## src/rtl/timing_sequencer.sv

```systemverilog
// ---------------------------------------------------------------------------
// timing_sequencer
//   Sequence counter / timing controller for the control unit. Produces the
//   3-bit timing count that selects the T-state decoder, the gated one-hot
//   T0..T7 vector, a one-cycle instruction-retired pulse and a retired
//   instruction counter. Supports start/halt, early end-of-instruction clear
//   (sc_clr) and memory wait stalls (mem_wait).
//
//   Build option: define SINGLE_STEP_EN to add the `step` input. A step
//   pulse in IDLE runs exactly one instruction and then returns to IDLE.
// ---------------------------------------------------------------------------
module timing_sequencer #(
   parameter int unsigned T_LAST = 7,   // last legal timing state (1..7)
   parameter int unsigned CNT_W  = 16   // width of instr_cnt
) (
   input  logic             clk,
   input  logic             rst,
   input  logic             start,
   input  logic             halt_req,
   input  logic             sc_clr,
   input  logic             mem_wait,
`ifdef SINGLE_STEP_EN
   input  logic             step,
`endif
   output logic [2:0]       tcounts,
   output logic [7:0]       T,
   output logic             running,
   output logic             instr_done,
   output logic [CNT_W-1:0] instr_cnt
);

   typedef enum logic [1:0] {
      IDLE = 2'd0,
      RUN  = 2'd1,
      WAIT = 2'd2
   } state_t;

   localparam logic [2:0] T_LAST_C = 3'(T_LAST);

   state_t     state, state_nxt;
   logic [2:0] tcounts_nxt;
   logic       halt_pend, halt_pend_nxt;
   logic       retire;

   // Next-state logic: launch from IDLE, advance/stall/retire in RUN, hold in WAIT.
   always_comb begin
      // NOTE: every signal driven here gets a default first so no path leaves
      // it unassigned, which would otherwise infer a latch.
      state_nxt     = state;
      tcounts_nxt   = tcounts;
      halt_pend_nxt = halt_pend;
      retire        = 1'b0;

      unique case (state)
         IDLE: begin
            tcounts_nxt = 3'd0;
            if (start) begin
               // start wins over a same-cycle halt_req, which then becomes a
               // pending halt so exactly one instruction executes.
               state_nxt     = RUN;
               halt_pend_nxt = halt_req;
            end
`ifdef SINGLE_STEP_EN
            else if (step) begin
               state_nxt     = RUN;
               halt_pend_nxt = 1'b1;
            end
`endif
         end

         RUN: begin
            if (halt_req) halt_pend_nxt = 1'b1;

            if (sc_clr)                   retire      = 1'b1;
            else if (mem_wait)            state_nxt   = WAIT;
            else if (tcounts == T_LAST_C) retire      = 1'b1;
            else                          tcounts_nxt = tcounts + 3'd1;

            if (retire) begin
               tcounts_nxt = 3'd0;
               // A halt requested on the retire edge itself takes effect now.
               if (halt_pend || halt_req) begin
                  state_nxt     = IDLE;
                  halt_pend_nxt = 1'b0;
               end
            end
         end

         WAIT: begin
            // Count frozen and sc_clr ignored while memory is not ready.
            if (halt_req)  halt_pend_nxt = 1'b1;
            if (!mem_wait) state_nxt     = RUN;
         end

         default: begin
            state_nxt     = IDLE;
            tcounts_nxt   = 3'd0;
            halt_pend_nxt = 1'b0;
         end
      endcase
   end

   // State register, timing count, retire pulse and retired-instruction counter.
   always_ff @(posedge clk or posedge rst) begin
      if (rst) begin
         state      <= IDLE;
         tcounts    <= 3'd0;
         halt_pend  <= 1'b0;
         instr_done <= 1'b0;
         instr_cnt  <= '0;
      end else begin
         // NOTE: sequential state uses non-blocking assignments so every
         // register samples the pre-edge values of the others.
         state      <= state_nxt;
         tcounts    <= tcounts_nxt;
         halt_pend  <= halt_pend_nxt;
         instr_done <= retire;
         if (retire) instr_cnt <= instr_cnt + CNT_W'(1);
      end
   end

   // Gated T-state decoder: one-hot from tcounts while running, zero otherwise.
   always_comb begin
      running = (state != IDLE);
      T       = running ? (8'b1 << tcounts) : 8'h00;
   end

endmodule

```

## config.mk

```make
export PLATFORM = asap7
export DESIGN_NAME = timing_sequencer
export DESIGN_NICKNAME = d
export VERILOG_FILES = /design/src/rtl/timing_sequencer.sv
export SDC_FILE = /design/constraint.sdc
export NUM_CORES = 1
export LEC_CHECK = 0
export ABC_AREA = 1
export BUFFER_PORTS_ARGS = -buffer_cell BUFx2_ASAP7_75t_R
export CAP_MARGIN = 20
export CORE_AREA = 2 2 10.2 12
export CORNER = TC
export DETAILED_ROUTE_END_ITERATION = 8
export DIE_AREA = 0 0 12.2 14
export PLACE_DENSITY_LB_ADDON = 0.2
export REMOVE_ABC_BUFFERS = 1
export SYNTH_ARGS = -nofsm -noshare
export SYNTH_HDL_FRONTEND = slang
export SYNTH_SLANG_ARGS = --single-unit
export TNS_END_PERCENT = 10
```

## constraint.sdc

```tcl
# times in ps, capacitances in fF
create_clock -name clk -period 700 [get_ports clk]
set_input_delay 210 -clock clk [delete_from_list [all_inputs] [get_ports clk]]
set_output_delay 210 -clock clk [all_outputs]
set_load 1 [all_outputs]
```

==> results of run 1 <==
-- Yosys cell counts (all sizes together), types with 2 or more instances --
cell,instances
AND2,9
AND3,11
AO21,7
AOI21,9
BUF,2
DFFASRHQN,23
INV,31
NAND2,12
NAND3,2
NOR2,15
NOR3,4
XOR2,10
-- metrics by stage --
stage / cell area (sq um) / util [%] / setup WS, ps / hold slack [ps] / power, uW
3_3_place_gp: 24.8 / 31.5 / 273 / 58.8 / 120
3_5_place_dp: 24.8 / 31.5 / 271 / 58.5 / 120
5_1_grt: 25.3 / 32.1 / 225 / 58.6 / 146
4_1_cts: 25.3 / 32.1 / 235 / 56.4 / 142
2_1_floorplan: 20.3 / - / 305 / 56.2 / 103
6_report: 25.3 / 32.1 / 236 / 55.5 / 140
-- worst paths after layout --
check / startpoint / end / slack, ps / cells after the start
setup reg to reg: tcounts[0] / instr_cnt[11] / 382 / 6
setup / recovery: state[0] / T[6] / 236 / 4
hold / removal: instr_cnt[10] / instr_cnt[10] / 56 / 1
hold reg to reg: instr_cnt[10] / instr_cnt[10] / 56 / 1
max in group asynchronous: rst / instr_cnt[13] / 458 / 2
min in group asynchronous: rst / instr_cnt[11] / 204 / 2
-- power breakdown --
| group | switching [uW] | internal [uW] | total [uW] |
|---|---|---|---|
| combinational | 30.5 | 30.4 | 61.0 |
| clock | 12.5 | 10.4 | 22.9 |
| sequential | 10.5 | 45.5 | 56.1 |
-- state kept, by name (all words and copies together), names as in the netlist --
| signal | cells |
|---|---|
| instr_cnt | 16 |
| tcounts | 3 |
| halt_pend | 1 |
| state | 2 |
| instr_done | 1 |
-- routing by layer --
layer | global-route usage, % | share of wire, % | wire, um | up-vias
M7 | 0 | 0 | 0 | -
M4 | 2.11 | 13 | 48 | 13
M1 | - | - | - | 511
M6 | 0 | 0 | 0 | 0
M3 | 4.91 | 44 | 167 | 46
M5 | 0.878 | 2.9 | 11 | 0
M2 | 5.81 | 40 | 150 | 697
-- kinds of logic after synthesis --
| group | after synthesis |
|---|---|
| buffers and inverters | 33 |
| other | 1 |
| XOR/XNOR | 10 |
| AND/OR/NAND/NOR | 54 |
| AO/OA/AOI/OAI | 18 |
| flip-flops | 23 |
-- area by class of cell --
type | count | area, sq um
inverter | 31 | 1.37
tie | 23 | 1.01
sequential | 23 | 8.72
fill | 415 | 53.5
timing repair buffer | 34 | 2.48
tap | 72 | 2.10
clock buffer | 4 | 0.423
multi-input combinational | 82 | 9.16
-- critical path: cells and delay by family (launching register included) --
family                 cells  cell delay [ps]
buffers and inverters      1               20
and+or+nand+nor            3               99
DFF                        1               84
==> impl_results.md, run 1 <==
* Synth area leader: DFFASRHQNx1
* Hold buffer count at CTS at 0
* Rel. slew slack at 36.4%
* Placer Congestion at around 0.53
* Iteration-0 DRC Markers at 21
* Fin cells at 269
* Clock-pin transition on the worst setup and hold timing paths at 40 ps
* Slowest CP cell: DFFASRHQNx1
* Setup Fix Bufs, Post-CTS at 0
* Minimum clock period at about 460 ps
* Crit path largest cell delay at 84 ps
* Commonest non-fill, non-tap cell in the layout: BUFx2
* Crit path kind: reg -> out
* Num CTS Buffers at 3
* Area Growth Syn to Fin at 29.0%
* Routed via count at 1,267
* Min-Delay Path Class: reg -> reg
* Vias per inst at 4.71
* Worst-Skew Late Latency at 51 ps
* Die ar. at 171 sq um
* Area share of the largest cell type after synthesis at 44.5%
* Max-slew violation count at 0
* DP HPWL at roughly 310 um
* Std-Cell Rows at 36
* RSZ-0062 raised after global routing: false
* Total grt overflow at 0
* Mean Syn Cell Area at 0.141 sq um
* I/O Pins at 35
* P_leak at 0.0181 uW
* Status: complete, no violations
* Share of cells above drive strength 1 at 33.5%
* Least-Margin Pin Slew at 204 ps
* Crit Path Max Fanout at 6
* Ant diodes at 0
* First-pass GRT wire length at just over 600 um
* Die width at 12.2 um
* Commonest non-fill, non-tap cells in the layout: BUFx2 (37), INVx1 (30), DFFASRHQNx1 (23), TIEHIx1 (23), NOR2x1 (12)
* Port Buf Inserts at 34
* Syn Inst Count at 139
* Ys flop type: DFFASRHQNx1
* #FFs+latches synth at 23
* Critical path, cell by cell: NAND2x1, AND2x2, AND3x1, BUFx2
* Setup crit end kind: output port
* CTS Buffer Depth at 2
* Final period util at 66.3%
* WL per Instance at 1.40 um
* Max frequency at 2160 MHz
* CP Launch Type: flip-flop
* Pre-antenna DRT Iters at 2
* Post-synthesis simple-gate area fraction at 29.0%
* Die Y-Extent at 14 um
* Cell Pwr Density at about 5500 mW/mm^2
* CP arrival at between 200 and 300 ps
* Largest net degree at the start of global routing at 24
* Max cap viols at 0
* Placed Cells at 265
* Post-CTS Resized at 0
* CTS root buffer: BUFx2
* Adder-cell share of the synthesized area at 0%
* Post-synthesis sequential area ratio at 44.5%
* Endpoints failing setup at 0
* Compound-Gate Fraction of Synth Area at 9.61%
* Post-DRT Antenna Nets at 0
* Synth warn at 1
* Clk_skew at between 5 and 6 ps
* CTS tree: done
* Peak VDD IR at 0.847 mV
* Final nets at 204
* Async SR Flop Fraction at 100%
* Post-synthesis cell type count at 21
* Vias in the first global route at 1,210
* Total GRT Usage at roughly 2.8%
* Clock sink total at 23
* Mapped cell area at 19.6 sq um
* Synth area leaders: DFFASRHQNx1 (45%), XOR2x2 (8.2%), INVx1 (6.7%), AOI21x1 (5.4%), NOR2x1 (5.4%)
* Routed WL at ~380 um
* Starting density of the core at 24.9%
* Core ar. at 78.7 sq um
* Final Hold Viols at 0
* Setup Total Neg Slack at 0 ps
* # H-tree levels at 1
* Largest family of logic cells by synthesized area: simple AND/OR/NAND/NOR gates
* CP required at between 400 and 500 ps
* DRC Markers at 0
* Post-synthesis xor/xnor area fraction at 8.19%
(Power assumes the default switching activity.)
==> run 2, diff against run 1 <==
ABC_AREA = 0   (was 1)
CORE_AREA = 2 2 10 11.8   (was 2 2 10.2 12)
DIE_AREA = 0 0 12 13.8   (was 0 0 12.2 14)
clock period = 378 ps   (was 700 ps; I/O delays follow)
==> run 2 against run 1 <==
  * Via count is 2.4% higher
  * Count of clock-buffer cells in the layout stayed put
  * Area after synthesis is 5.9% lower
  * Cell count is 3.3% lower
  * First-iteration DRC count is 48% higher
  * Register-to-register slack worse by 330 ps
  * Flip-flop and latch count stayed put
  * Power is 99% higher
  * Critical path type unchanged
==> impl_results.md, run 2 <==
* Multi-input gate area at 7.99 sq um
* Post-synthesis sequential area ratio at approximately 47%
* Placed Cells at 256
* Slowest CP cell: DFFASRHQNx1
* Starting density of the core at 24.6%
* Synth area leaders: DFFASRHQNx1 (47%), XNOR2x2 (8.7%), INVx1 (6.6%), OR3x1 (3.8%), OR4x1 (3.3%)
* Highest metal used: M5
* Final Hold Viols at 0
* Mean Syn Cell Area at around 0.14 sq um
* Port Buf Inserts at 34
* R2r startpoint: instr_cnt[4]
* Crit path kind: reg -> out
* Largest net degree at the start of global routing at 24
* Total GRT Usage at 2.95%
* Std-Cell Rows at 35
* Vias in the first global route at 1,300
* CP arrival at around 250 ps
* Least-Margin Pin Slew at 194 ps
* Clock-pin transition on the worst setup and hold timing paths at 39 ps
* Biggest regs: instr_cnt x16, tcounts x3, state x2
* Crit path largest cell delay at 88 ps
* Syn Inst Count at 131
* DRT M2 WL at 153 um
* Compound-Gate Fraction of Synth Area at 10.1%
* WP depth at 4
* Synth warn at 1
* Routed wl M4 at roughly 44 um
* Most frequent cells after synthesis: INVx1 (28), DFFASRHQNx1 (23), XNOR2x2 (10)
* Pre-antenna DRT Iters at 4
* Cell Pwr Density at about 12,000 mW/mm^2
* Routed WL at 392 um
* Area share of the largest cell type after synthesis at between 40% and 50%
* Ant diodes at 0
* CTS tree: done
* Largest family of logic cells by synthesized area: simple AND/OR/NAND/NOR gates
* M3 wire length at 180 um
* Setup Fix Bufs, Post-CTS at 0
* Hold Path Depth at 2
* Fillers at approximately 400
* I/O Pins at 35
* Setup slack, reg-to-reg at 52 ps
* Final period util at 95.1%
* Worst r2r dst: instr_cnt[15]
* Seq. cell area at between 8 and 9 sq um
* Num CTS Buffers at 3
* Synth area leader: DFFASRHQNx1
* P_leak at about 0.016 uW
* Post-synthesis xor/xnor area fraction at a little over a tenth
* #FFs+latches synth at 23
* Setup Total Neg Slack at 0 ps
* Max-slew violation count at 0
* Setup crit end kind: output port
* Share of cells above drive strength 1 at approximately a third
* Adder-cell share of the synthesized area at 0%
* Status: complete, no violations
* Crit Path Max Fanout at 7
* Reg with most FFs: instr_cnt
* # H-tree levels at 1
* Clock sink total at 23
* Placer Congestion at 0.538
* Worst reg-to-reg path cell count at 5
* Critical path, cell by cell: INVx1, AND2x2, AND3x1, BUFx2
* Largest delay contributor family on the critical path: flip-flops
* Clk_skew at about 4.9 ps
* Iteration-0 DRC Markers at 31
* RSZ-0062 raised after global routing: false
* First-pass GRT wire length at 640 um
* Vias per inst at 4.99
* Die Y-Extent at 13.8 um
* WL per Instance at approximately 1.5 um
* Worst-Skew Late Latency at just under 50 ps
* CTS root buffer: BUFx2
* Total grt overflow at 0
* Die ar. at 166 sq um
* Max frequency at 2780 MHz
* Worst hold path startpoint: instr_cnt[15]
* DRC Markers at 0
* Core ar. at 75.0 sq um
* Count leader, synth: INVx1
* Post-synthesis cell type count at 22
* Fin cells at 260
* DP HPWL at 321 um
* Post-DRT Antenna Nets at 0
* Mapped cell area at 18.4 sq um
* Hold buffer count at CTS at 0
* Rel. slew slack at roughly 40%
* CTS Buffer Depth at 2
* Peak VDD IR at 1.56 mV
* Commonest non-fill, non-tap cells in the layout: BUFx2 (38), INVx1 (28), DFFASRHQNx1 (23), TIEHIx1 (23), XNOR2x2 (10)
* Max FFs per register at 16
* Commonest non-fill, non-tap cell in the layout: BUFx2
* Endpoints failing setup at 0
* Routed via count at 1,297
* CP Launch Type: flip-flop
* Minimum clock period at 359 ps
* Async SR Flop Fraction at 100%
* CP required at 265 ps
* Die width at between 10 and 15 um
* Max cap viols at 0
* Post-CTS Resized at 0
* Ys flop type: DFFASRHQNx1
* Final nets at 197
* Area Growth Syn to Fin at 31.3%
* CP bufs+invs at 2
* Post-synthesis simple-gate area fraction at 22.6%
* Min-Delay Endpoint: instr_cnt[15]
* Min-Delay Path Class: reg -> reg
[run 2: how the worst max path moves through the flow]
stage            startpoint       endpoint
2_1_floorplan  instr_cnt[3]  instr_cnt[15]
3_3_place_gp         sc_clr  instr_cnt[15]
3_5_place_dp         sc_clr  instr_cnt[15]
4_1_cts          tcounts[2]           T[6]
5_1_grt            state[1]           T[1]
6_report         tcounts[2]           T[5]
[run 2: report_power, final]
| group | total, uW | internal (uW) | switching (uW) | leakage (uW) |
|---|---|---|---|---|
| Combinational | 128 | 68.5 | 59.2 | 0.0113 |
| Sequential | 118 | 96.0 | 22.5 | 0.00408 |
| Clock | 32.3 | 10.8 | 21.5 | 0.000273 |
[run 2: area by class of cell]
type | instances | share of cell area (%)
sequential | 23 | 36.0
inverter | 28 | 5.06
tie | 23 | 4.16
timing repair buffer | 39 | 12.1
tap | 70 | 8.44
multi-input combinational | 73 | 33.0
clock buffer | 4 | 1.21
[run 2: cell families after synthesis]
family	after synthesis
AND/OR/NAND/NOR	45
buffers and inverters	34
flip-flops	23
AO/OA/AOI/OAI	16
XOR/XNOR	12
other	1
[run 2: worst reg2reg max path, stage by stage, from the launching register on]
cell         delay, ps
DFFASRHQNx1         76
OR4x1               48
OR4x1               46
OR5x1               70
OR5x1               59
XNOR2x1             14
[run 2: metal layers]
metal  GRT usage, %  vias to the layer above
M7                0                        -
M2             6.15                      705
M6                0                        0
M3             5.35                       62
M4             2.00                       16
M5             1.04                        0
M1                -                      514
[run 2: metrics by stage]
| step | setup slack, ps | utilization, % | cell area, sq um | power, uW | hold slack, ps |
|---|---|---|---|---|---|
| 2_1_floorplan | 54.7 | - | 18.9 | 203 | 67.1 |
| 3_5_place_dp | 29.8 | 31.9 | 23.9 | 251 | 66.7 |
| 6_report | 18.6 | 32.2 | 24.2 | 278 | 64.0 |
| 4_1_cts | 18.7 | 32.2 | 24.2 | 283 | 65.0 |
| 3_3_place_gp | 31.8 | 31.9 | 23.9 | 251 | 65.9 |
| 5_1_grt | 9.04 | 32.2 | 24.2 | 293 | 67.1 |
==> run 3, diff against run 2 <==
GPL_ROUTABILITY_DRIVEN = 0   (was not set)
SETUP_SLACK_MARGIN = 50.0   (was not set)
clock period = 360 ps   (was 378 ps; I/O delays follow)
==> run 3 against run 2 <==
  * Die area is the same
  * Cell count grew 3.1%
  * Global-route usage is essentially flat
  * Cell area grew 3.1%
  * Setup slack gained 17 ps
  * Clock power grew 6%
  * First-iteration DRC count grew 55%
  * Register-to-register slack lost 16 ps
  * Count of clock-buffer cells in the layout is the same
  * Clock skew grew 0.50 ps
  * Via count grew 5.5%
  * Critical path type unchanged
==> impl_results.md, run 3 (same netlist as run 2, synthesis figures left out) <==
* Status: complete, no violations
* Cell mode on critical path: BUFx3
* Final period util at 90.2%
* Clock power frac at 11.1%
* Slowest CP cell: DFFASRHQNx1
* Crit Path Max Fanout at 4
* Die width at 12 um
* Setup Total Neg Slack at 0 ps
* Min-Delay Path Class: reg -> reg
* RSZ-0062 raised after global routing: true
* Vias per inst at 5.10
* Critical path, cell by cell: BUFx3, INVx1, AND4x1, BUFx3
* Std-Cell Rows at 35
* Largest delay contributor family on the critical path: flip-flops
* DRT M2 WL at 155 um
* Commonest non-fill, non-tap cell in the layout: BUFx2
* Worst-Skew Late Latency at 48 ps
* DP HPWL at 323 um
* Num CTS Buffers at 3
* Setup crit end kind: output port
* I/O Pins at 35
* Endpoints failing setup at 0
* Crit path largest cell delay at 70 ps
* Max FFs per register at 16
* CP Launch Type: flip-flop
* Fillers at just over 400
* Seq. cell area at between 8 and 9 sq um
* Starting density of the core at 24.6%
* Die ar. at 166 sq um
* Routed WL at 399 um
* Minimum clock period at 325 ps
* Gate power share at 50.3%
* CTS root buffer: BUFx2
* Power share of the sequential group at 38.5%
* DRC Markers at 0
* Post-DRT Antenna Nets at 0
* DP Area at 24.0 sq um
* Cell Pwr Density at ~12,000 mW/mm^2
* Total grt overflow at 0
* Ant diodes at 0
* Multi-input gate area at 7.99 sq um
* Final Hold Viols at 0
* Biggest regs: instr_cnt x16, tcounts x3, state x2
* Rel. slew slack at 37.3%
* Port Buf Inserts at 34
* Post-route cell area at roughly 25 sq um
* Min Hold Slack at 64.8 ps
* Sw Ratio at a little over a third
* Peak VDD IR at 1.65 mV
* CP required at approximately 250 ps
* P_leak at 0.0170 uW
* Routed via count at approximately 1,400
* Internal at 195 uW
* Vias in the first global route at 1,332
* CP bufs+invs at 3
* # H-tree levels at 1
* Final nets at 205
* Iteration-0 DRC Markers at 48
* Share of cells above drive strength 1 at 37.9%
* Commonest non-fill, non-tap cells in the layout: BUFx2 (35), INVx1 (27), DFFASRHQNx1 (23), TIEHIx1 (23), BUFx3 (16)
* Clock sink total at 23
* CTS Buffer Depth at 2
* Least-Margin Pin Slew at 201 ps
* Clk_skew at 5.41 ps
* Largest net degree at the start of global routing at 24
* Clock-pin transition on the worst setup and hold timing paths at 41 ps
* Reg with most FFs: instr_cnt
* CTS tree: done
* CP arrival at around 220 ps
* Area Growth Syn to Fin at 35.4%
* Total GRT Usage at 2.97%
* Crit path kind: reg -> out
* First-pass GRT wire length at 657 um
* Die Y-Extent at roughly 14 um
* Max cap viols at 0
* Pre-antenna DRT Iters at 3
* Core ar. at roughly 75 sq um
* M3 wire length at ~180 um
* Max frequency at 3080 MHz
* Routed wl M4 at 49 um
* WL per Instance at 1.49 um
* Sw Pwr at 111 uW
* Max-slew violation count at 0
## run 3: per-stage QoR
stage	cells	util, %	setup slack, ps	total power [uW]
floorplan	147	-	36.7	213
global placement	257	32.0	19.2	266
detailed placement	257	32.0	16.1	266
CTS	268	33.3	33.3	310
global route	268	33.3	24.8	321
finish	268	33.3	35.2	306
## run 3: repair_timing
item                       4_1_cts  5_1_grt
pin swaps                        4        0
setup endpoints to repair       13       12
resized for setup                4        0
setup buffers                    7        0
gates cloned                     0        0
hold buffers                     0        0
## run 3: power by group through the flow
stage	logic (uW)	clock network (uW)	registers (uW)
3_3_place_gp	142	0	124
5_1_grt	164	37.1	120
2_1_floorplan	85.2	0	128
3_5_place_dp	142	0	124
4_1_cts	157	34.8	118
6_report	154	34.1	118
## run 3: tightest hold or removal path, stage by stage, from the launching register on
cell and delay [ps]:
DFFASRHQNx1 60, INVx1 16, XNOR2x1 10
## run 3: routing by layer
layer | GRT usage (%) | vias up | share of wire [%]
M7 | 0 | - | 0
M6 | 0 | 0 | 0
M5 | 0.941 | 0 | 3.5
M4 | 2.28 | 14 | 12
M3 | 5.55 | 67 | 45
M2 | 5.89 | 756 | 39
M1 | - | 531 | -
## run 3: final timing paths
path,start,endpoint,slack [ps],depth (start not counted)
worst min-delay path,instr_cnt[15],instr_cnt[15],65,2
worst max register to register,instr_cnt[5],instr_cnt[15],36,5
worst max-delay path,tcounts[1],T[2],35,4
max in group asynchronous,rst,instr_cnt[9],220,2
min in group asynchronous,rst,instr_cnt[7],103,2
worst min register to register,instr_cnt[15],instr_cnt[15],65,2
## run 3: cell type report
cell class,count,area share (%)
clock buffer,4,1.17
inverter,28,4.97
multi-input combinational,73,32.0
sequential,23,35.0
tap,70,8.18
tie,23,4.03
timing repair buffer,47,14.7
